The PDK used here is IHP SG13G2 with a modified .lib file: the timing, capacitance and power values were changed, while the .lef, .gds and wire RC files are unchanged. All results below are for the modified .lib, and differ from what the original PDK gives.

`src/rtl/trace_item_packer.sv`:
```
// ---------------------------------------------------------------------------
// trace_item_packer
//
// Consumes the trace filter's keep/drop decision for every retired
// instruction. Dropped instructions only bump a saturating gap counter; kept
// instructions are packed into a trace item and queued in a
// first-word-fall-through FIFO. The downstream DMA/host path drains the FIFO
// over a valid/ready stream handshake.
//
// Item layout, MSB to LSB:
//    [timestamp (32b, optional)] lost | gap | pc | instr
//
// Optional feature macro: TRACE_ITEM_PACKER_TIMESTAMP_EN
//    When defined, a free-running 32-bit cycle counter is sampled into the top
//    32 bits of every item. When undefined, there is no counter and no field.
//
// Ports:
//    clk            single clock, rising edge
//    rst            synchronous active-high reset
//    en             enable for sampling; low freezes the gap counter
//    pc_valid       pc / instr / drop_instr are valid this cycle
//    pc             PC of the sampled instruction
//    instr          sampled instruction word
//    drop_instr     1 = discard (counted in gap), 0 = keep
//    m_tdata        head item of the FIFO
//    m_tvalid       FIFO not empty
//    m_tready       downstream accepts the head item
//    fifo_level     current FIFO occupancy
//    overflow_count kept items lost to a full FIFO, saturating
// ---------------------------------------------------------------------------
module trace_item_packer #(
   parameter int PC_WIDTH    = 64,
   parameter int INSTR_WIDTH = 32,
   parameter int GAP_WIDTH   = 16,
   parameter int FIFO_DEPTH  = 16,
`ifdef TRACE_ITEM_PACKER_TIMESTAMP_EN
   localparam int TS_WIDTH   = 32,
`else
   localparam int TS_WIDTH   = 0,
`endif
   localparam int ITEM_W     = TS_WIDTH + 1 + GAP_WIDTH + PC_WIDTH + INSTR_WIDTH,
   localparam int LEVEL_W    = $clog2(FIFO_DEPTH) + 1
) (
   input  logic                   clk,
   input  logic                   rst,
   input  logic                   en,
   input  logic                   pc_valid,
   input  logic [PC_WIDTH-1:0]    pc,
   input  logic [INSTR_WIDTH-1:0] instr,
   input  logic                   drop_instr,
   output logic [ITEM_W-1:0]      m_tdata,
   output logic                   m_tvalid,
   input  logic                   m_tready,
   output logic [LEVEL_W-1:0]     fifo_level,
   output logic [31:0]            overflow_count
);

   localparam int PTR_W = $clog2(FIFO_DEPTH);

   logic [ITEM_W-1:0]    mem [FIFO_DEPTH];
   logic [PTR_W-1:0]     wr_ptr;
   logic [PTR_W-1:0]     rd_ptr;
   logic [LEVEL_W-1:0]   level_q;
   logic [GAP_WIDTH-1:0] gap_q;
   logic [GAP_WIDTH-1:0] gap_d;
   logic                 lost_pending_q;
   logic [31:0]          overflow_q;
   logic [ITEM_W-1:0]    item;

   logic sample_ev;
   logic drop_ev;
   logic keep_ev;
   logic pop;
   logic full;
   logic space;
   logic push;
   logic lost_ev;

   // Event decode. A full FIFO still has room for a new item when the head is
   // leaving on the same edge, so push and pop can both happen at full level.
   always_comb begin
      sample_ev = en && pc_valid;
      drop_ev   = sample_ev && drop_instr;
      keep_ev   = sample_ev && !drop_instr;
      pop       = m_tvalid && m_tready;
      full      = (level_q == LEVEL_W'(FIFO_DEPTH));
      space     = !full || pop;
      push      = keep_ev && space;
      lost_ev   = keep_ev && !space;
   end

`ifdef TRACE_ITEM_PACKER_TIMESTAMP_EN
   logic [31:0] ts_q;

   // Free-running cycle counter; wraps naturally at 2^32.
   always_ff @(posedge clk) begin
      if (rst) begin
         ts_q <= '0;
      end else begin
         ts_q <= ts_q + 32'd1;
      end
   end

   // Item assembly with the timestamp in the top bits.
   always_comb begin
      item = {ts_q, lost_pending_q, gap_q, pc, instr};
   end
`else
   // Item assembly without a timestamp field.
   always_comb begin
      item = {lost_pending_q, gap_q, pc, instr};
   end
`endif

   // Next gap value. A lost keep counts as a skipped instruction just like a
   // dropped one, so both saturate-increment; a successful push starts a new
   // gap from zero. With en low nothing here changes.
   always_comb begin
      gap_d = gap_q;
      if (drop_ev || lost_ev) begin
         if (gap_q != '1) begin
            gap_d = gap_q + GAP_WIDTH'(1);
         end
      end else if (push) begin
         gap_d = '0;
      end
   end

   // Storage array. It carries no reset: entries are only visible once the
   // level says they were written.
   always_ff @(posedge clk) begin
      if (push) begin
         mem[wr_ptr] <= item;
      end
   end

   // Pointers, occupancy, gap/lost bookkeeping and the overflow counter.
   // Pointers wrap modulo the power-of-two depth; the separate level counter
   // is what tells full from empty.
   always_ff @(posedge clk) begin
      if (rst) begin
         wr_ptr         <= '0;
         rd_ptr         <= '0;
         level_q        <= '0;
         gap_q          <= '0;
         lost_pending_q <= 1'b0;
         overflow_q     <= '0;
      end else begin
         gap_q <= gap_d;
         if (push) begin
            wr_ptr         <= wr_ptr + PTR_W'(1);
            lost_pending_q <= 1'b0;
         end else if (lost_ev) begin
            lost_pending_q <= 1'b1;
         end
         if (pop) begin
            rd_ptr <= rd_ptr + PTR_W'(1);
         end
         if (push && !pop) begin
            level_q <= level_q + LEVEL_W'(1);
         end else if (pop && !push) begin
            level_q <= level_q - LEVEL_W'(1);
         end
         if (lost_ev && (overflow_q != '1)) begin
            overflow_q <= overflow_q + 32'd1;
         end
      end
   end

   // First-word-fall-through read side: the head entry is always presented.
   always_comb begin
      m_tdata        = mem[rd_ptr];
      m_tvalid       = (level_q != '0);
      fifo_level     = level_q;
      overflow_count = overflow_q;
   end

endmodule

```
`config.mk`:
```
export PLATFORM = ihp-sg13g2
export DESIGN_NAME = trace_item_packer
export DESIGN_NICKNAME = d
export VERILOG_FILES = /design/src/rtl/trace_item_packer.sv
export SDC_FILE = /design/constraint.sdc
export NUM_CORES = 1
export LEC_CHECK = 0
export BUFFER_PORTS_ARGS = -buffer_cell sg13g2_buf_4
export CORE_AREA = 18 18 747 750
export CTS_CLUSTER_SIZE = 4
export DETAILED_ROUTE_END_ITERATION = 10
export DIE_AREA = 0 0 765 768
export LIB_FILES = /design/modified/sg13g2_stdcell_typ_1p20V_25C.lib
export MAX_ROUTING_LAYER = Metal4
export SLEW_MARGIN = 20
export SYNTH_ARGS = -nofsm -noshare
export SYNTH_HDL_FRONTEND = slang
export SYNTH_SLANG_ARGS = --single-unit
```
`constraint.sdc`:
```
create_clock -name clk -period 1.3 [get_ports clk]
set_input_delay 0.065 -clock clk [delete_from_list [all_inputs] [get_ports clk]]
set_output_delay 0.065 -clock clk [all_outputs]
set_load 0.02 [all_outputs]
```
`ihp-sg13g2_excerpts/config.mk`:
```
# Some lines of ihp-sg13g2/config.mk
# The design's config.mk overrides what is set with ?=.
export DONT_USE_CELLS += \
sg13g2_lgcp_1 \
sg13g2_sighold \
sg13g2_slgcp_1 \
sg13g2_dfrbp_2
export IO_PLACER_V ?= Metal2
export IO_PLACER_H ?= Metal3
export CORE_MARGIN ?= 17.5
export PLACE_DENSITY ?= 0.65
export MIN_ROUTING_LAYER    ?= Metal2
export MAX_ROUTING_LAYER    ?= Metal5
```
`ihp-sg13g2_excerpts/tech.lef`:
```
# Some lines of ihp-sg13g2/lef/sg13g2_tech.lef
LAYER Metal2
  TYPE ROUTING ;
  DIRECTION VERTICAL ;
  PITCH 0.48 ;
  WIDTH 0.20 ;
END Metal2
LAYER Metal3
  TYPE ROUTING ;
  DIRECTION HORIZONTAL ;
  PITCH 0.42 ;
  WIDTH 0.20 ;
END Metal3
LAYER Metal4
  TYPE ROUTING ;
  DIRECTION VERTICAL ;
  PITCH 0.48 ;
  WIDTH 0.20 ;
END Metal4
LAYER Metal5
  TYPE ROUTING ;
  DIRECTION HORIZONTAL ;
  PITCH 0.42 ;
  WIDTH 0.20 ;
END Metal5
# Some lines of ihp-sg13g2/lef/sg13g2_stdcell.lef
SITE CoreSite
  CLASS CORE ;
  SIZE 0.48 BY 3.78 ;
END CoreSite
```
`ihp-sg13g2_excerpts/setRC.tcl`:
```
# Some lines of ihp-sg13g2/setRC.tcl
# Resistance in kohm and capacitance in pF, per um of wire. Final timing uses extracted values instead.
set_layer_rc -layer Metal2 -resistance 2.53519E-03 -capacitance 1.69121E-04
set_layer_rc -layer Metal3 -resistance 1.54329E-03 -capacitance 1.82832E-04
set_layer_rc -layer Metal4 -resistance 6.31424E-04 -capacitance 1.66454E-04
set_layer_rc -layer Metal5 -resistance 6.84051E-04 -capacitance 8.57431E-05
set_wire_rc -signal -resistance 2.07259E-03 -capacitance 1.73072E-04
set_wire_rc -clock -resistance 2.48603E-03 -capacitance 1.44812E-04
```
`ihp-sg13g2_excerpts/modified/cells.lib`:
```
/* modified .lib: these are not the original PDK's values */
/* An excerpt, not the whole library; the values are the modified ones that the flow read. It holds,
   for a selection of cell families, the type with the most total area after synthesis of run 1.
   Some cells of the worst setup path after synthesis of run 1 are included. Delay tables are given
   for some arcs of that path, cut to the rows and columns near its slews and loads. Of an arc's
   conditions, only those that set its delay on the path are kept. Further tables are examples, with
   their first few index points only. Everything else is left out. */
/* /design/modified/sg13g2_stdcell_typ_1p20V_25C.lib (modified) */
library (sg13g2_stdcell_typ_1p20V_25C) {
  delay_model : table_lookup;
  capacitive_load_unit (1,pf);
  leakage_power_unit : "1pW";
  time_unit : "1ns";
  voltage_unit : "1V";
  nom_voltage : 1.2;
  power_lut_template (POWER_7x7ds1) {
    variable_1 : input_transition_time;
    variable_2 : total_output_net_capacitance;
  }
  lu_table_template (TIMING_DELAY_7x7ds1) {
    variable_1 : input_net_transition;
    variable_2 : total_output_net_capacitance;
  }
  power_lut_template (passive_POWER_7x1ds1) {
    variable_1 : input_transition_time;
  }
  cell (sg13g2_a21oi_1) {
    area : 9.072;
    cell_leakage_power : 108.753;
    pin (Y) {
      direction : "output";
      function : "!((A1*A2)+B1)";
      timing () {
        related_pin : "A1";
        timing_sense : negative_unate;
        timing_type : combinational;
        cell_rise (TIMING_DELAY_7x7ds1) {
          index_1 ("0.0186, 0.0966");
          index_2 ("0.001, 0.0234");
          values ( \
            "0.0591069, 0.225166", \
            "0.0915362, 0.266064" \
          );
        }
      }
    }
    pin (A1) {
      direction : "input";
      capacitance : 0.00247141;
    }
    pin (A2) {
      direction : "input";
      capacitance : 0.00250058;
    }
    pin (B1) {
      direction : "input";
      capacitance : 0.0023602;
    }
  }
  cell (sg13g2_and4_1) {
    area : 14.5152;
    cell_leakage_power : 176.214;
    pin (X) {
      direction : "output";
      function : "(A*B*C*D)";
      timing () {
        related_pin : "A";
        timing_sense : positive_unate;
        timing_type : combinational;
        cell_rise (TIMING_DELAY_7x7ds1) {
          index_1 ("0.0186, 0.0966, 0.174");
          index_2 ("0.001, 0.0234");
          values ( \
            "0.135402, 0.234013", \
            "0.171193, 0.270621", \
            "0.200426, 0.300945" \
          );
        }
      }
    }
    pin (A) {
      direction : "input";
      capacitance : 0.00229868;
    }
    pin (B) {
      direction : "input";
      capacitance : 0.00242092;
    }
    pin (C) {
      direction : "input";
      capacitance : 0.00241645;
    }
    pin (D) {
      direction : "input";
      capacitance : 0.00242418;
    }
  }
  cell (sg13g2_buf_4) {
    area : 14.5152;
    pin (X) {
      direction : "output";
      function : "A";
      timing () {
        related_pin : "A";
        timing_sense : positive_unate;
        timing_type : combinational;
        cell_fall (TIMING_DELAY_7x7ds1) {
          index_1 ("0.0966, 0.174, 0.3294");
          index_2 ("0.001, 0.0936");
          values ( \
            "0.101842, 0.168356", \
            "0.127016, 0.195657", \
            "0.162837, 0.23642" \
          );
        }
      }
    }
    pin (A) {
      direction : "input";
      capacitance : 0.00318385;
    }
  }
  cell (sg13g2_buf_8) {
    area : 23.5872;
    cell_leakage_power : 817.374;
    pin (X) {
      direction : "output";
      function : "A";
      internal_power () {
        related_pin : "A";
        rise_power (POWER_7x7ds1) {
          index_1 ("0.0186, 0.0966, 0.174");
          index_2 ("0.001, 0.1872, 0.312");
          values ( \
            "0.030632, 0.0341353, 0.0343125", \
            "0.0300286, 0.0324528, 0.033291", \
            "0.0304056, 0.0319454, 0.0321368" \
          );
        }
      }
    }
    pin (A) {
      direction : "input";
      capacitance : 0.00736657;
    }
  }
  cell (sg13g2_dfrbpq_1) {
    area : 48.9888;
    cell_leakage_power : 827.036;
    pin (Q) {
      direction : "output";
      function : "IQ";
      timing () {
        related_pin : "CLK";
        timing_sense : non_unate;
        timing_type : rising_edge;
        cell_rise (TIMING_DELAY_7x7ds1) {
          index_1 ("0.0186, 0.0966");
          index_2 ("0.0234, 0.039");
          values ( \
            "0.201616, 0.241034", \
            "0.236329, 0.275852" \
          );
        }
      }
    }
    pin (CLK) {
      direction : "input";
      capacitance : 0.00252041;
      internal_power () {
        rise_power (passive_POWER_7x1ds1) {
          index_1 ("0.0186, 0.0966, 0.174");
          values ( \
            "0.00839557, 0.00810198, 0.00812204" \
          );
        }
      }
    }
    pin (D) {
      direction : "input";
      capacitance : 0.00129185;
    }
    pin (RESET_B) {
      direction : "input";
      capacitance : 0.00462886;
    }
    ff (IQ,IQN) {
      clear : "RESET_B'";
      clocked_on : "CLK";
      next_state : "D";
    }
  }
  cell (sg13g2_inv_1) {
    area : 5.4432;
    cell_leakage_power : 73.7137;
    pin (Y) {
      direction : "output";
      function : "!(A)";
      timing () {
        related_pin : "A";
        timing_sense : negative_unate;
        timing_type : combinational;
        cell_rise (TIMING_DELAY_7x7ds1) {
          index_1 ("0.0186, 0.0966, 0.174");
          index_2 ("0.001, 0.0234, 0.039");
          values ( \
            "0.0168631, 0.0696155, 0.105072", \
            "0.0326634, 0.104451, 0.14132", \
            "0.0405566, 0.132045, 0.173214" \
          );
        }
      }
    }
    pin (A) {
      direction : "input";
      capacitance : 0.00240866;
    }
  }
  cell (sg13g2_mux2_1) {
    area : 18.144;
    cell_leakage_power : 315.314;
    pin (X) {
      direction : "output";
      function : "(!S*A0)+(S*A1)";
      timing () {
        related_pin : "S";
        timing_sense : negative_unate;
        timing_type : combinational;
        when : "(A0 * !A1)";
        cell_fall (TIMING_DELAY_7x7ds1) {
          index_1 ("0.0186, 0.0966, 0.174");
          index_2 ("0.001, 0.0234, 0.039");
          values ( \
            "0.181575, 0.268136, 0.315462", \
            "0.22531, 0.311776, 0.359262", \
            "0.253178, 0.33949, 0.387172" \
          );
        }
      }
      internal_power () {
        related_pin : "S";
        rise_power (POWER_7x7ds1) {
          index_1 ("0.0186, 0.0966");
          index_2 ("0.001, 0.0234, 0.039");
          values ( \
            "0.0111644, 0.0116326, 0.0116664", \
            "0.0110521, 0.0114965, 0.0115683" \
          );
        }
      }
    }
    pin (A0) {
      direction : "input";
      capacitance : 0.00280836;
    }
    pin (A1) {
      direction : "input";
      capacitance : 0.00291346;
    }
    pin (S) {
      direction : "input";
      capacitance : 0.00510081;
    }
  }
  cell (sg13g2_nand2_1) {
    area : 7.2576;
    cell_leakage_power : 77.1833;
    pin (Y) {
      direction : "output";
      function : "!(A*B)";
    }
    pin (A) {
      direction : "input";
      capacitance : 0.00253962;
    }
    pin (B) {
      direction : "input";
      capacitance : 0.00262075;
    }
  }
  cell (sg13g2_nand4_1) {
    area : 10.8864;
    pin (Y) {
      direction : "output";
      function : "!(A*B*C*D)";
      timing () {
        related_pin : "C";
        timing_sense : negative_unate;
        timing_type : combinational;
        cell_fall (TIMING_DELAY_7x7ds1) {
          index_1 ("0.0186, 0.0966, 0.174");
          index_2 ("0.001, 0.0234");
          values ( \
            "0.103739, 0.336819", \
            "0.13734, 0.376104", \
            "0.16082, 0.410253" \
          );
        }
      }
    }
    pin (A) {
      direction : "input";
      capacitance : 0.00252651;
    }
    pin (B) {
      direction : "input";
      capacitance : 0.0026491;
    }
    pin (C) {
      direction : "input";
      capacitance : 0.00266558;
    }
    pin (D) {
      direction : "input";
      capacitance : 0.00263942;
    }
  }
  cell (sg13g2_nor2_1) {
    area : 7.2576;
    cell_leakage_power : 142.628;
    pin (Y) {
      direction : "output";
      function : "!(A+B)";
    }
    pin (A) {
      direction : "input";
      capacitance : 0.0026758;
    }
    pin (B) {
      direction : "input";
      capacitance : 0.00256877;
    }
  }
  cell (sg13g2_nor3_2) {
    area : 16.3296;
    pin (Y) {
      direction : "output";
      function : "!(A+B+C)";
      timing () {
        related_pin : "C";
        timing_sense : negative_unate;
        timing_type : combinational;
        cell_rise (TIMING_DELAY_7x7ds1) {
          index_1 ("0.0186, 0.0966");
          index_2 ("0.001, 0.0468");
          values ( \
            "0.0393532, 0.215497", \
            "0.0590983, 0.240413" \
          );
        }
      }
    }
    pin (A) {
      direction : "input";
      capacitance : 0.00506853;
    }
    pin (B) {
      direction : "input";
      capacitance : 0.00506158;
    }
    pin (C) {
      direction : "input";
      capacitance : 0.00490323;
    }
  }
  cell (sg13g2_o21ai_1) {
    area : 9.072;
    cell_leakage_power : 181.095;
    pin (Y) {
      direction : "output";
      function : "!((A1+A2)*B1)";
      timing () {
        related_pin : "A1";
        timing_sense : negative_unate;
        timing_type : combinational;
        cell_rise (TIMING_DELAY_7x7ds1) {
          index_1 ("0.0186, 0.0966, 0.174");
          index_2 ("0.001, 0.0234");
          values ( \
            "0.0701836, 0.234808", \
            "0.100116, 0.268834", \
            "0.119578, 0.297953" \
          );
        }
      }
    }
    pin (A1) {
      direction : "input";
      capacitance : 0.00289953;
    }
    pin (A2) {
      direction : "input";
      capacitance : 0.00287292;
    }
    pin (B1) {
      direction : "input";
      capacitance : 0.00276028;
    }
  }
  cell (sg13g2_or3_1) {
    area : 12.7008;
    cell_leakage_power : 145.088;
    pin (X) {
      direction : "output";
      function : "(A+B+C)";
      timing () {
        related_pin : "B";
        timing_sense : positive_unate;
        timing_type : combinational;
        cell_rise (TIMING_DELAY_7x7ds1) {
          index_1 ("0.0186, 0.0966, 0.174");
          index_2 ("0.001, 0.0234");
          values ( \
            "0.0532686, 0.110642", \
            "0.0867267, 0.144636", \
            "0.108812, 0.167822" \
          );
        }
      }
    }
    pin (A) {
      direction : "input";
      capacitance : 0.00274988;
    }
    pin (B) {
      direction : "input";
      capacitance : 0.00267929;
    }
    pin (C) {
      direction : "input";
      capacitance : 0.00254726;
    }
  }
  cell (sg13g2_tiehi) {
    area : 7.2576;
    cell_leakage_power : 54.5821;
    pin (L_HI) {
      direction : "output";
      function : "1";
    }
  }
  cell (sg13g2_xnor2_1) {
    area : 14.5152;
    cell_leakage_power : 362.267;
    pin (Y) {
      direction : "output";
      function : "!(A^B)";
      timing () {
        related_pin : "A";
        timing_sense : non_unate;
        timing_type : combinational;
        cell_rise (TIMING_DELAY_7x7ds1) {
          index_1 ("0.0186, 0.0966, 0.174");
          index_2 ("0.001, 0.0234");
          values ( \
            "0.0462367, 0.158453", \
            "0.0696471, 0.185796", \
            "0.0841901, 0.209412" \
          );
        }
      }
    }
    pin (A) {
      direction : "input";
      capacitance : 0.00522826;
    }
    pin (B) {
      direction : "input";
      capacitance : 0.00473213;
    }
  }
}
```
(results with the modified .lib)
Word level (Yosys, flattened, before mapping)

Memories as Yosys holds them, arrays and structs flattened. A register that Yosys moved wholly into a read port is not among the register bits.
Cells that the tools add are included.

Magnitude comparators: 0
Bitwise operators: 0
Equality and inequality tests: 4
Shifts and indexed selects: 0
$add $sub $neg: 6
Reductions and logical operators: 21
Multipliers: 0
Div/mod/pow operators: 0
Muxes and demuxes: 9

Operators with widths:

| cell                  | count |
|---|---|
| $mux 16               | 3 |
| $add 32x1->32 const B | 1 |
| $ne 32x32->1 const B  | 1 |
| $add 16x1->16 const B | 1 |
| $ne 16x16->1 const B  | 1 |
| $mux 5                | 2 |
| $logic_and 1x1->1     | 9 |
| $add 4x1->4 const B   | 2 |
| $mux 4                | 2 |
| $add 5x1->5 const B   | 1 |
| $eq 5x5->1 const B    | 1 |
| $logic_not 1->1       | 5 |
| $reduce_bool 5->1     | 1 |
| $sub 5x1->5 const B   | 1 |
| $reduce_bool 2->1     | 2 |
| $logic_or 1x1->1      | 2 |
| $mux 1                | 2 |
| $ne 2x1->1 const B    | 1 |
| $reduce_and 2->1      | 1 |
| $reduce_or 2->1       | 1 |

Register bits: 62
Bits in read-only memories: 0
Bits in writable memories: 1,808
Logic and storage cells: 47
Latch bits: 0
Memories kept: 1
Input port bits: 102

Memories:

| memory | depth | width | read ports | clocked after memory_dff | write ports | RTL line | RTL |
|---|---|---|---|---|---|---|---|
| mem    | 16    | 113   | 1          | 1                        | 1           | 60       | `logic [ITEM_W-1:0] mem [FIFO_DEPTH];` |

Longest topological paths before layout

Gate-level depths: netlist of run 1.

Depth after elaboration: 8
Gate-level depth with buffers: 12

Least setup slack after synthesis of run 1

No wires, ideal clock.

Kind: reg-to-reg
Start point: register level_q[0], in the netlist fifo_level[0]
End point: memory mem[3][62] (netlist bit)
Data required time: 1,186 ps
Stages on the path, launching flop included: 13
Period minus slack after synthesis: 1,523 ps
Data arrival time: 1,409 ps
Library setup time: 114 ps
Buffers on the path: 7
Slack: -223 ps
Cells stage by stage: dfrbpq_1 -> buf_8 -> or3_1 -> buf_4 -> or3_1 -> buf_4 -> nand4_1 -> buf_4 -> nor3_2 -> buf_8 -> buf_8 -> buf_16 -> mux2_1

Word-level cells in the longest chain between the ends: 6
Elaborated cells between the ends (all ways): 8
Those cells by class: eq/ne (1); mux (2); reduce/logical (5)

Ends and longest elaborated chain:

| element                                              | RTL line | RTL |
|---|---|---|
| start: declaration                                   | 63       | `logic [LEVEL_W-1:0] level_q;` |
| start signal: assignment                             | 160      | `level_q <= level_q + LEVEL_W'(1);` |
| start signal: assignment                             | 162      | `level_q <= level_q - LEVEL_W'(1);` |
| $eq 5x5->1 or $reduce_bool 5->1 (tied branches)      | 86, 173  |  |
| $logic_not 1->1 or $logic_and 1x1->1 (tied branches) | 87, 85   |  |
| $logic_or 1x1->1 (*)                                 | 87       | `space = !full \|\| pop;` |
| $logic_and 1x1->1 (*)                                | 88       | `push = keep_ev && space;` |
| $mux 1 (*)                                           | 132      | `if (push) begin` |
| $mux 1 (not written as such) (*)                     | 133      | `mem[wr_ptr] <= item;` |
| end: declaration                                     | 60       |  |

Mark *: on every way between the ends. The rest lies on a longest branch, timed or not.

The excerpt's cells in the synthesized netlist of run 1

Instances and area:

| cell                          | count | area (um^2) |
|---|---|---|
| dfrbpq_1                      | 1,874 | 91,805.0 |
| mux2_1                        | 1,852 | 33,602.7 |
| buf_8                         | 129   | 3,042.7 |
| buf_4                         | 77    | 1,117.7 |
| nor2_1                        | 58    | 420.9 |
| a21oi_1                       | 46    | 417.3 |
| o21ai_1                       | 44    | 399.2 |
| nand2_1                       | 33    | 239.5 |
| or3_1                         | 17    | 215.9 |
| nand4_1                       | 15    | 163.3 |
| and4_1                        | 8     | 116.1 |
| inv_1                         | 21    | 114.3 |
| nor3_2                        | 4     | 65.3 |
| xnor2_1                       | 4     | 58.1 |
| tiehi                         | 1     | 7.3 |
| types not in the excerpt (21) | 1,117 | 27,165.2 |
| total                         | 5,300 | 158,950.5 |

Cell delays on the worst setup path before layout of run 1

No wires, ideal clock.

Kind: reg-to-reg
Launch clock arrival: 0.0000 ns

Arc by arc:

| cell     | arc    | transitions | input slew (ns) | load (pF) | cell delay (ns) |
|---|---|---|---|---|---|
| dfrbpq_1 | CLK->Q | rise->rise  | 0.0000          | 0.0275    | 0.2037 |
| buf_8    | A->X   | rise->rise  | 0.1088          | 0.0183    | 0.1065 |
| or3_1    | A->X   | rise->rise  | 0.0275          | 0.0033    | 0.0655 |
| buf_4    | A->X   | rise->rise  | 0.0227          | 0.0126    | 0.0842 |
| or3_1    | B->X   | rise->rise  | 0.0310          | 0.0033    | 0.0645 |
| buf_4    | A->X   | rise->rise  | 0.0235          | 0.0107    | 0.0830 |
| nand4_1  | C->Y   | rise->fall  | 0.0292          | 0.0030    | 0.1297 |
| buf_4    | A->X   | fall->fall  | 0.1005          | 0.0222    | 0.1184 |
| nor3_2   | C->Y   | fall->rise  | 0.0351          | 0.0075    | 0.0686 |
| buf_8    | A->X   | rise->rise  | 0.0727          | 0.0524    | 0.1045 |
| buf_8    | A->X   | rise->rise  | 0.0421          | 0.0900    | 0.1043 |
| buf_16   | A->X   | rise->rise  | 0.0593          | 0.0515    | 0.0874 |
| mux2_1   | S->X   | rise->fall  | 0.0290          | 0.0013    | 0.1886 |

Data arrival time: 1.4090 ns
Data required time: 1.1856 ns
Slack: -0.2234 ns

(results with the modified .lib)
==> run_results.csv, run 1 <==
group,metric,value,unit
floorplanning,tap_cell_count,0,
sta,grt_setup_unrepaired,"yes",
sta,layout_worst_path_cycle_share,151,%
global_routing,global_route.usage.total,9.99,%
route,avgRoutedWirePerCell,37.0,um
clocking,cts_num_sinks,1874,
floorplanning,core,532000,um2
global_routing,antenna_found_initial,4,
global_routing,grt_pass1_wl,490,mm
power_and_ir_drop,power_density,777,nW/um2
sta,finalHoldWorstSlack,0.162,ns
worst_setup_path,crit_path_end_kind,"output pin",
layout,final_util,42.7,%
logic_synthesis,synth_area_leader_cell,"dfrbpq_1",
worst_setup_path,startpoint_type,"register",
sta,worst_clock_skew,0.0307,ns
clocking,cts_max_level,7,
floorplanning,top_level_ports,253,
logic_synthesis,syn-instance-count,5300,
sta,fin_crit,1.97,ns
route,wl_metal3,152,mm
clocking,cts.clk_slew.worst_paths,0.02,ns
power_and_ir_drop,power.internal,143,mW
logic_synthesis,muxShareOfSynthArea,34.4,%
logic_synthesis,area_of_the_mapped_netlist,159000,um2
worst_setup_path,path_cells,"buf_2 > buf_16 > buf_16 > buf_16 > buf_8 > mux4_1 > mux4_1 > buf_8",
layout,drive_gt1_share,20.6,%
run,max_cap_violations,0,
power_and_ir_drop,comb_power_share,13.8,%
worst_setup_path,terminus_of_the_critical_flop_to_flop_path,"mem[9][64]",
route,metal2_wl,182,mm
placement,place_congestion,0.587,
power_and_ir_drop,netSwitchingFraction,19.1,%
sta,setup_viol,1964,
hold_path,hp-start,"rst",
floorplanning,dieArea,588000,um2
sta,worst_margin_slew,0.394,ns
route,postRouteWirelength,338,mm
power_and_ir_drop,vdd_ir_drop_max,15.7,mV
worst_setup_path,worst-path-max-fanout,7,
logic_synthesis,synth_comb_area_leader,"multiplexers",
outcome,outcome,"complete, but fails checks",
power_and_ir_drop,clock_power_share,51.0,%
worst_setup_path,worst_path_max_delay_cell,"mux4_1",
logic_synthesis,synthXorXnorAreaFrac,0.0639,%
route,dr.max_layer_used,"Metal4",
worst_setup_path,worstReg2RegStart,"fifo_level[4]",
power_and_ir_drop,p_leak,21500,nW
hold_path,classification_of_the_worst_slack_hold_path,"in -> reg",
route,ant_nets,0,
logic_synthesis,total_number_of_yosys_warnings,1,
sta,drv_slew,0,
layout,nets,9172,
floorplanning,placement_rows,193,
worst_setup_path,crit_path_max_incr_delay,0.34,ns
route,drc_errors,0,
sta,hold_violation_count_in_the_final_report,0,
layout,multi_input_comb_area,58200,um2
logic_synthesis,synthTopCellsByArea,"dfrbpq_1 (58%), mux2_1 (21%), mux4_1 (13%)",
global_routing,via_count_of_the_first_global_routing_pass,59600,
sta,worst_slew_margin_rel,84.3,%
floorplanning,initial_core_util,29.9,%
floorplanning,die_height,768,um
power_and_ir_drop,power_switching,33.8,mW
sta,drv_fanout,4,
logic_synthesis,synth_seq_area_share,57.8,%
sta,timing.setup.tns,-623.11,ns
worst_setup_path,critical_path.most_common_cell,"buf_16",
logic_synthesis,syn_area_per_cell,30.0,um2
route,firstDrtPassIters,5,
logic_synthesis,yosysTopAreaCellShare,57.8,%
logic_synthesis,compound_gate_fraction_of_synth_area,0.539,%
logic_synthesis,synth-simple-area-share,1.45,%
route,detail_route.iter0.violations,2160,
floorplanning,die_x,765,um
clocking,cts_tree,"built",
placement,worst_slack_after_detailed_placement,-0.882,ns
worst_setup_path,r2r_setup_slack,-0.48,ns
clocking,clock-root-buffer,"buf_16",
logic_synthesis,synth.distinct_cells,36,
outcome,violations,"max-fanout violations, negative setup slack",
route,vias_per_cell,5.79,
global_routing,grt_overflow_total,0,
layout,layout.area.seq,91800,um2
power_and_ir_drop,sequentialPowerShare,35.1,%
worst_setup_path,timing_worst_setup_path_type,"reg -> out",
worst_setup_path,r2r_cells,11,
hold_path,worst_hold_path.num_cells,3,
layout,layout.filler_cells,28800,
clocking,insertion_delay,0.52,ns
placement,io_buffer_count,252,
worst_setup_path,worstPathArrival,1.90,ns
layout,layout-area-overhead-vs-synth,42.8,%
logic_synthesis,yosys_register_bits,1874,
route,metal4_wirelength,3.72,mm
hold_path,min_delay_worst_endpoint,"wr_ptr[1]",
sta,max_freq,509,MHz
global_routing,grt_start_max_net_pins,17,
clocking,cts_buffer_depth,5,
clocking,tritoncts.num_buffers,666,
worst_setup_path,worst-endpoint-required,1.24,ns
sta,pnr_worst_setup_slack,-0.666,ns
route,number_of_vias_after_detailed_routing,52800,
placement,hpwlAfterDp,243,mm
[layout make-up]
cell class	instances	share of cell area, %
flip-flops and latches	1874	40.4
clock buffers	715	14.2
inverters	21	0.0503
repair buffers	1885	13.7
diodes	3	0.00719
clock inverters	1	0.00320
tie cells	1874	5.99
multi-input cells	2748	25.6
[what timing repair did]
action / CTS / global route
setup buffers: 99 / 117
endpoints found under the setup margin: 1970 / 1985
gates resized for setup: 1024 / 446
hold buffers: 104 / 0
endpoints found under the hold margin: 1539 / 0
pin swaps: 13 / 14
[synth_stat cells]
master / number
buf_16: 40
nor2_1: 58
nor3_2: 4
nor3_1: 15
or3_1: 17
and4_1: 8
buf_4: 77
and3_1: 4
nand4_1: 15
nor4_1: 8
nor2b_1: 28
nand2_1: 33
o21ai_1: 44
dfrbpq_1: 1874
xor2_1: 3
mux2_1: 1852
or2_1: 2
or4_1: 2
buf_1: 310
nor2_2: 1
and2_1: 12
tiehi: 1
mux4_1: 552
xnor2_1: 4
nand2_2: 1
a21o_1: 2
buf_2: 100
nand2b_2: 1
a221oi_1: 1
buf_8: 129
nand2b_1: 10
nand3_1: 19
nand3b_1: 4
inv_1: 21
a21oi_1: 46
nor4_2: 2
[state kept, by name, summed over array words and instances (netlist names), named ones only]
signal	flops
gap_q	16
rd_ptr	4
wr_ptr	4
fifo_level	5
lost_pending_q	1
overflow_count	32
mem	1808
[worst max-delay path by stage]
stage	from	endpoint	slack [ns]	cells past startpoint
CTS	register	m_tdata[54]	-0.89	7
global placement	drop_instr	mem[4][48]	-0.91	10
finish	register	m_tdata[107]	-0.67	8
floorplan	fifo_level[2]	mem[3][62]	-0.13	12
detailed placement	drop_instr	mem[4][43]	-0.88	10
global route	register	m_tdata[81]	-0.94	9
[routing by layer]
metal,vias to the layer above,GRT usage [%]
Metal1,27600,-
Metal5,-,-
Metal4,0,0.0859
Metal2,24700,17.2
Metal3,437,12.2
[cells in the final DEF, fill, tap and decap left out, types with 15 or more instances in the layout]
cell	netlist	final
buf_1	310	690
dfrbpq_1	1874	1863
mux2_1	1852	1852
a21oi_1	46	34
o21ai_1	44	44
nor3_2	4	16
tiehi	1	1874
nor2b_1	28	25
or3_1	17	16
nor2_1	58	47
nand4_1	15	15
buf_4	77	237
nand3_1	19	19
dlygate4sd3_1	0	104
buf_16	40	961
mux4_1	552	552
nand2_1	33	24
buf_2	100	328
inv_1	21	21
buf_8	129	280
[power groups by stage]
stage / Combinational (mW) / Clock [mW] / Sequential (mW)
floorplan: 14.8 / 0 / 62.1
global placement: 20.3 / 0 / 62.3
detailed placement: 20.4 / 0 / 62.4
CTS: 23.7 / 90.4 / 62.0
global route: 25.7 / 93.4 / 62.1
finish: 24.4 / 90.0 / 62.0
[critical path, delay by kind of cell, from the launching register on]
kind | cells | cell delay [ns]
DFF | 1 | 0.18
buffers and inverters | 6 | 0.56
muxes | 2 | 0.66
[metrics by stage]
step | instances | area, um2 | total power, mW
finish | 9121 | 227000 | 176
CTS | 9012 | 222000 | 176
detailed placement | 8094 | 178000 | 82.7
floorplan | 7173 | 174000 | 76.9
global route | 9121 | 227000 | 181
global placement | 8094 | 178000 | 82.6
[cells by family after synthesis]
group,Yosys count
other,1
AND/OR/NAND/NOR,244
XOR/XNOR,7
multiplexers,2404
flip-flops,1874
AO/OA/AOI/OAI,93
buffers and inverters,677
No activity file was read; power rests on OpenSTA's default activity.
==> run 2, diff against run 1 <==
Settings changed: ABC_AREA set to 1, CORE_AREA 18 18 747 750 to 18 18 755 758, DIE_AREA 0 0 765 768 to 0 0 773 776, PLACE_DENSITY set to 0.47, RECOVER_POWER set to 25.
(results with the modified .lib)
==> run 2 against run 1 <==
  * The run still ends with max-fanout violations, negative setup slack unresolved
  * Design area is 2.4% higher
  * Largest cell class unchanged
  * Global-route usage is 2.6 points higher
  * Via count is 53% higher
  * Worst setup slack worse by 0.010 ns
  * Non-clock buffer count is 618 higher
  * Clock power is 6.8% lower
  * Synthesized cell count is 99% higher
  * Worst hold slack worse by 0.0034 ns
  * Die area is 2.1% higher
  * Core utilization is 0.10 points higher
  * Highest routed layer unchanged
==> run_results.csv, run 2 <==
group,metric,value,unit
sta,hold_violation_count_in_the_final_report,0,
worst_setup_path,worstPathArrival,1.91,ns
worst_setup_path,worstReg2RegStart,"overflow_count[1]",
floorplanning,initial_core_util,29.9,%
layout,top_register,"mem",
power_and_ir_drop,power.internal,135,mW
sta,finalHoldWorstSlack,0.159,ns
sta,max_freq,506,MHz
global_routing,global_route.usage.total,12.6,%
clocking,cts_buffer_depth,4,
global_routing,antenna_found_initial,6,
clocking,clock-root-buffer,"buf_16",
worst_setup_path,worst-path-max-fanout,8,
logic_synthesis,synth_seq_area_share,56.6,%
logic_synthesis,synth_area_leader_cell,"dfrbpq_1",
route,firstDrtPassIters,5,
route,vias_per_cell,5.53,
hold_path,worst_hold_path.num_cells,3,
sta,worst_clock_skew,0.0234,ns
logic_synthesis,muxShareOfSynthArea,0.212,%
outcome,violations,"max-fanout violations, negative setup slack",
clocking,insertion_delay,0.48,ns
logic_synthesis,syn_area_per_cell,15.4,um2
worst_setup_path,critical_path.most_common_cell,"buf_8",
logic_synthesis,total_number_of_yosys_warnings,1,
logic_synthesis,synthTopCellsByCount,"nor2_1 (3,199), a21oi_1 (2,267), dfrbpq_1 (1,874)",
worst_setup_path,r2r_setup_slack,-0.57,ns
layout,largest_reg_flops,1808,
floorplanning,die_height,776,um
power_and_ir_drop,p_leak,21300,nW
route,avgRoutedWirePerCell,30.0,um
power_and_ir_drop,vdd_ir_drop_max,18.7,mV
sta,worst_slew_margin_rel,85.0,%
placement,io_buffer_count,252,
power_and_ir_drop,netSwitchingFraction,23.6,%
sta,fin_crit,1.98,ns
clocking,cts_max_level,7,
sta,drv_slew,0,
worst_setup_path,path_cells,"inv_8 > buf_8 > buf_8 > buf_8 > buf_1 > buf_1 > a21oi_1 > o21ai_1 > a22oi_1 > a21o_1 > buf_4",
global_routing,grt_start_max_net_pins,17,
placement,placement.cell_area,189000,um2
power_and_ir_drop,power_switching,41.9,mW
worst_setup_path,r2r_cells,19,
worst_setup_path,critPathTopFamily,"buffers and inverters",
sta,layout_worst_path_cycle_share,152,%
outcome,outcome,"complete, but fails checks",
logic_synthesis,synthXorXnorAreaFrac,0.0895,%
worst_setup_path,timing_worst_setup_path_type,"reg -> out",
floorplanning,die_x,773,um
clocking,cts.clk_slew.worst_paths,0.02,ns
power_and_ir_drop,sequentialPowerShare,36.5,%
hold_path,classification_of_the_worst_slack_hold_path,"in -> reg",
worst_setup_path,startpoint_type,"register",
sta,setup_viol,1951,
floorplanning,top_level_ports,253,
worst_setup_path,worst-endpoint-required,1.24,ns
floorplanning,placement_rows,195,
worst_setup_path,crit_path_max_incr_delay,0.23,ns
global_routing,grt_overflow_total,0,
logic_synthesis,yosys_most_used_dff,"dfrbpq_1",
logic_synthesis,compound_gate_fraction_of_synth_area,14.1,%
route,number_of_vias_after_detailed_routing,80900,
route,ant_nets,0,
logic_synthesis,synthMostInstantiatedCell,"nor2_1",
clocking,cts_num_sinks,1874,
placement,worst_slack_after_detailed_placement,-0.889,ns
placement,hpwlAfterDp,335,mm
logic_synthesis,synth-simple-area-share,22.7,%
worst_setup_path,worst_path_max_delay_cell,"dfrbpq_2",
layout,layout_commonest_cell,"nor2_1",
layout,layout-area-overhead-vs-synth,43.2,%
placement,place_congestion,0.618,
floorplanning,core,543000,um2
route,detail_route.iter0.violations,3123,
worst_setup_path,crit_path_end_kind,"output pin",
floorplanning,tap_cell_count,0,
worst_setup_path,cp_num_buf_inv,7,
worst_setup_path,terminus_of_the_critical_flop_to_flop_path,"overflow_count[20]",
global_routing,via_count_of_the_first_global_routing_pass,84800,
hold_path,hp-start,"rst",
hold_path,min_delay_worst_endpoint,"overflow_count[2]",
layout,most_frequent_cells_in_the_layout,"nor2_1 (3,048), a21oi_1 (2,091), tiehi (1,874)",
power_and_ir_drop,power_density,762,nW/um2
run,max_cap_violations,0,
logic_synthesis,yosysTopAreaCellShare,56.6,%
global_routing,grt_pass1_wl,645,mm
sta,drv_fanout,9,
sta,grt_setup_unrepaired,"yes",
clocking,cts_tree,"built",
power_and_ir_drop,clock_power_share,47.4,%
logic_synthesis,synthTopCellsByArea,"dfrbpq_1 (57%), nor2_1 (14%), a21oi_1 (13%)",
logic_synthesis,area_of_the_mapped_netlist,162000,um2
layout,drive_gt1_share,17.8,%
logic_synthesis,yosys_register_bits,1874,
clocking,tritoncts.num_buffers,606,
power_and_ir_drop,comb_power_share,16.2,%
logic_synthesis,syn-instance-count,10500,
layout,final_cell_area,232000,um2
floorplanning,dieArea,600000,um2
layout,nets,14700,
logic_synthesis,synth_comb_area_leader,"simple AND/OR/NAND/NOR gates",
logic_synthesis,synth.distinct_cells,35,
sta,worst_margin_slew,0.375,ns
route,postRouteWirelength,439,mm
sta,pnr_worst_setup_slack,-0.676,ns
route,drc_errors,0,
run 2: cell count changes after synthesis, moves of 124 or more:
cell / before / now
nor2_1: 58 / 3199
a21oi_1: 46 / 2267
mux2_1: 1852 / 19
nor3_1: 15 / 1046
mux4_1: 552 / 0
buf_1: 310 / 842
inv_1: 21 / 515
nor2b_1: 28 / 308
buf_8: 129 / 5
run 2: how the worst max path moves through the flow:
stage                            startpoint                 end  slack [ns]  cells after the start
after floorplan           overflow_count[0]  overflow_count[13]       -0.57                     20
after global placement             pc_valid          mem[1][69]       -0.84                     16
after detailed placement           pc_valid          mem[1][69]       -0.89                     16
after CTS                          register         m_tdata[78]       -0.87                     12
after global routing               register         m_tdata[78]       -0.96                     12
final                              register          m_tdata[1]       -0.68                     11
run 2: worst register-to-register path, stage delays in order, from the launching register on:
cell and delay, ns:
dfrbpq_2 0.17, nand2_2 0.08, nor4_2 0.12, inv_2 0.04
nor4_2 0.10, inv_2 0.04, nor4_2 0.09, inv_2 0.04
nor4_2 0.12, inv_4 0.04, nor4_2 0.12, inv_2 0.05
nor4_2 0.10, nand2_2 0.09, nor4_2 0.09, buf_2 0.16
buf_1 0.13, nor2_1 0.06, nor2_2 0.05, nor2b_1 0.07
run 2: kinds of logic after synthesis:
group	count (synthesis)
AO/OA/AOI/OAI	2463
XOR/XNOR	10
buffers and inverters	1479
flip-flops	1874
multiplexers	19
other	1
AND/OR/NAND/NOR	4694
run 2: final cells by class:
type	instances	area, um2
fillers	32800	310000
flip-flops and latches	1874	91800
multi-input cells	7186	63000
repair buffers	2503	31500
clock buffers	658	29500
tie cells	1874	13600
inverters	525	3010
diodes	4	21.8
clock inverters	1	7.26
run 2: routing by layer:
metal / global-route usage [%] / routed length, um / up-vias
Metal3: 15.7 / 204000 / 859
Metal2: 21.2 / 229000 / 37500
Metal4: 0.0666 / 6270 / 0
Metal1: - / - / 42600
Metal5: - / 0 / -
run 2: what timing repair did:
item | CTS | global route
endpoints found under the setup margin | 1981 | 1985
gates resized for setup | 791 | 886
hold endpoints to repair | 1218 | 2
pin swaps | 99 | 135
hold buffers | 102 | 2
setup buffers | 18 | 89
run 2: per-stage QoR:
stage	setup TNS (ns)	instances	total power, mW	utilization [%]
floorplan	-21.23	12400	76.7	-
finish	-489.68	14600	177	42.8
global route	-879.59	14600	184	42.8
global placement	-1032.27	13800	88.9	34.8
detailed placement	-1088.59	13800	89.0	34.8
CTS	-1012.20	14500	176	41.5
run 2: power by group through the flow:
stage	logic [mW]	registers (mW)	clock network (mW)
after global placement	24.0	64.9	0
after global routing	32.1	64.9	87.3
after floorplan	12.2	64.5	0
final	28.7	64.6	83.9
after CTS	26.9	64.6	84.3
after detailed placement	24.1	64.9	0
==> run 3, diff against run 2 <==
Settings changed: BUFFER_PORTS_ARGS -buffer_cell sg13g2_buf_4 to not set, DONT_BUFFER_PORTS set to 1, PLACE_DENSITY 0.47 to 0.46.
(results with the modified .lib)
==> run 3 against run 2 <==
  * The flow still finishes with violations (max-fanout violations, negative setup slack)
  * Non-clock buffer count is 164 lower
  * Clock-buffer cell count is 59 higher
  * Worst setup slack worse by 0.052 ns
  * Register-to-register slack worse by 0.05 ns
  * Critical endpoint is now m_tdata[71]
  * Largest power group unchanged
==> run_results.csv, run 3 (same netlist as run 2, synthesis figures left out) <==
group,metric,value,unit
route,metal2_wl,235,mm
layout,layout-area-overhead-vs-synth,43.0,%
power_and_ir_drop,power_density,794,nW/um2
run,max_cap_violations,0,
hold_path,worst_hold_path.num_cells,3,
layout,final_cell_area,232000,um2
route,number_of_vias_after_detailed_routing,81000,
worst_setup_path,path_cells,"buf_8 > buf_16 > buf_1 > buf_16 > mux2_1 > a221oi_1 > nor3_1 > a21o_2 > buf_8",
route,vias_per_cell,5.58,
clocking,cts_num_sinks,1874,
worst_setup_path,timing_worst_setup_path_type,"reg -> out",
worst_setup_path,crit_path_end_kind,"output pin",
clocking,cts_max_level,7,
global_routing,via_count_of_the_first_global_routing_pass,84200,
route,drc_errors,0,
global_routing,antenna_found_initial,24,
worst_setup_path,worstReg2RegStart,"overflow_count[1]",
clocking,clock-root-buffer,"buf_16",
route,postRouteWirelength,449,mm
global_routing,global_route.usage.total,13.1,%
outcome,violations,"max-fanout violations, negative setup slack",
route,detail_route.iter0.violations,3577,
sta,finalHoldWorstSlack,0.161,ns
global_routing,grt_pass1_wl,654,mm
route,avgRoutedWirePerCell,30.9,um
sta,drv_slew,0,
worst_setup_path,crit_path_max_incr_delay,0.24,ns
floorplanning,die_height,776,um
hold_path,classification_of_the_worst_slack_hold_path,"in -> reg",
worst_setup_path,worst-path-max-fanout,6,
route,ant_nets,0,
global_routing,grt_start_max_net_pins,51,
sta,worst_slew_margin_rel,86.3,%
clocking,cts_tree,"built",
power_and_ir_drop,vdd_ir_drop_max,18.2,mV
sta,worst_clock_skew,0.0178,ns
layout,top_register,"mem",
sta,drv_fanout,4,
hold_path,hp-start,"instr[8]",
placement,hpwlAfterDp,342,mm
floorplanning,initial_core_util,29.9,%
sta,timing.setup.tns,-773.01,ns
floorplanning,die_x,773,um
route,firstDrtPassIters,5,
layout,most_frequent_cells_in_the_layout,"nor2_1 (3,080), a21oi_1 (2,127), tiehi (1,874)",
power_and_ir_drop,p_leak,21300,nW
sta,setup_viol,1981,
layout,nets,14600,
worst_setup_path,worst-endpoint-required,1.24,ns
route,wl_metal3,205,mm
floorplanning,placement_rows,195,
worst_setup_path,startpoint_type,"register",
clocking,cts.clk_slew.worst_paths,0.02,ns
clocking,insertion_delay,0.53,ns
global_routing,grt_overflow_total,0,
sta,fin_crit,2.03,ns
placement,placement.cell_area,186000,um2
outcome,outcome,"complete, but fails checks",
clocking,cts_buffer_depth,5,
floorplanning,tap_cell_count,0,
sta,grt_setup_unrepaired,"yes",
layout,layout.filler_cells,32900,
layout,drive_gt1_share,16.9,%
placement,place_congestion,0.650,
sta,layout_worst_path_cycle_share,156,%
floorplanning,core,543000,um2
clocking,tritoncts.num_buffers,666,
layout,largest_reg_flops,1808,
floorplanning,top_level_ports,253,
worst_setup_path,worst_path_max_delay_cell,"a21o_2",
sta,max_freq,493,MHz
layout,layout_commonest_cell,"nor2_1",
worst_setup_path,r2r_cells,19,
sta,pnr_worst_setup_slack,-0.728,ns
route,metal4_wirelength,8.40,mm
placement,io_buffer_count,0,
floorplanning,dieArea,600000,um2
worst_setup_path,worstPathArrival,1.96,ns
sta,worst_margin_slew,0.343,ns
sta,hold_violation_count_in_the_final_report,0,
[run 3: cell count changes in the layout (fill, tap and decap cells not counted), moves of 36 or more]
cell / before / now
buf_4: 293 / 137
buf_8: 261 / 221
buf_16: 774 / 813
a21oi_2: 177 / 141
nor3_1: 898 / 831
dlygate4sd3_1: 103 / 145
nor3_2: 159 / 226
a21oi_1: 2091 / 2127
[run 3: final timing paths]
check | endpoint | slack, ns
setup / recovery | m_tdata[71] | -0.73
setup reg to reg | overflow_count[9] | -0.62
hold / removal | mem[5][8] | 0.16
hold reg to reg | gap_q[12] | 0.26
[run 3: power by group]
| group | total [mW] | switching (mW) | internal (mW) |
|---|---|---|---|
| Sequential | 64.6 | 1.27 | 63.3 |
| Clock | 90.6 | 25.0 | 65.6 |
| Combinational | 29.0 | 17.3 | 11.7 |
| Total | 184 | 43.5 | 141 |
[run 3: area by class of cell]
class                           instances  area [um2]  area share, %
Inverter                              525        3060           1.32
Multi-Input combinational cell       7186       63200           27.2
Sequential cell                      1874       91800           39.6
Tie cell                             1874       13600           5.86
Timing Repair Buffer                 2339       28100           12.1
Clock inverter                          1        7.26        0.00313
Clock buffer                          717       32200           13.9
Antenna cell                            7        38.1         0.0164
[run 3: stage by stage]
step | util [%] | instances | worst slack, ns | total power, mW
global route | 42.7 | 14500 | -1.11 | 192
global placement | 34.2 | 13600 | -0.806 | 88.1
detailed placement | 34.2 | 13600 | -0.840 | 88.3
floorplan | - | 12400 | -0.575 | 76.7
CTS | 41.3 | 14500 | -0.991 | 182
finish | 42.7 | 14500 | -0.728 | 184
[run 3: critical path, delay by kind of cell, from the launching register on]
kind | cells | cell delay, ns
AO/OA/AOI/OAI | 2 | 0.45
buffers and inverters | 5 | 0.49
flip-flops | 1 | 0.22
multiplexers | 1 | 0.20
AND/OR/NAND/NOR | 1 | 0.07
[run 3: layer usage]
| layer | vias to the layer above | track usage [%] | part of all wire, % |
|---|---|---|---|
| Metal5 | - | - | 0 |
| Metal2 | 37500 | 22.5 | 52 |
| Metal4 | 0 | 0.0741 | 1.9 |
| Metal3 | 1064 | 16.0 | 46 |
| Metal1 | 42400 | - | - |
[run 3: what timing repair did]
| action | 4_1_cts | 5_1_grt |
|---|---|---|
| gates cloned | 0 | 0 |
| gates resized for setup | 591 | 1002 |
| hold buffers | 144 | 1 |
| setup buffers | 8 | 47 |
| hold endpoints to repair | 1602 | 1 |
| endpoints found under the setup margin | 1983 | 1988 |
| pin swaps | 57 | 159 |
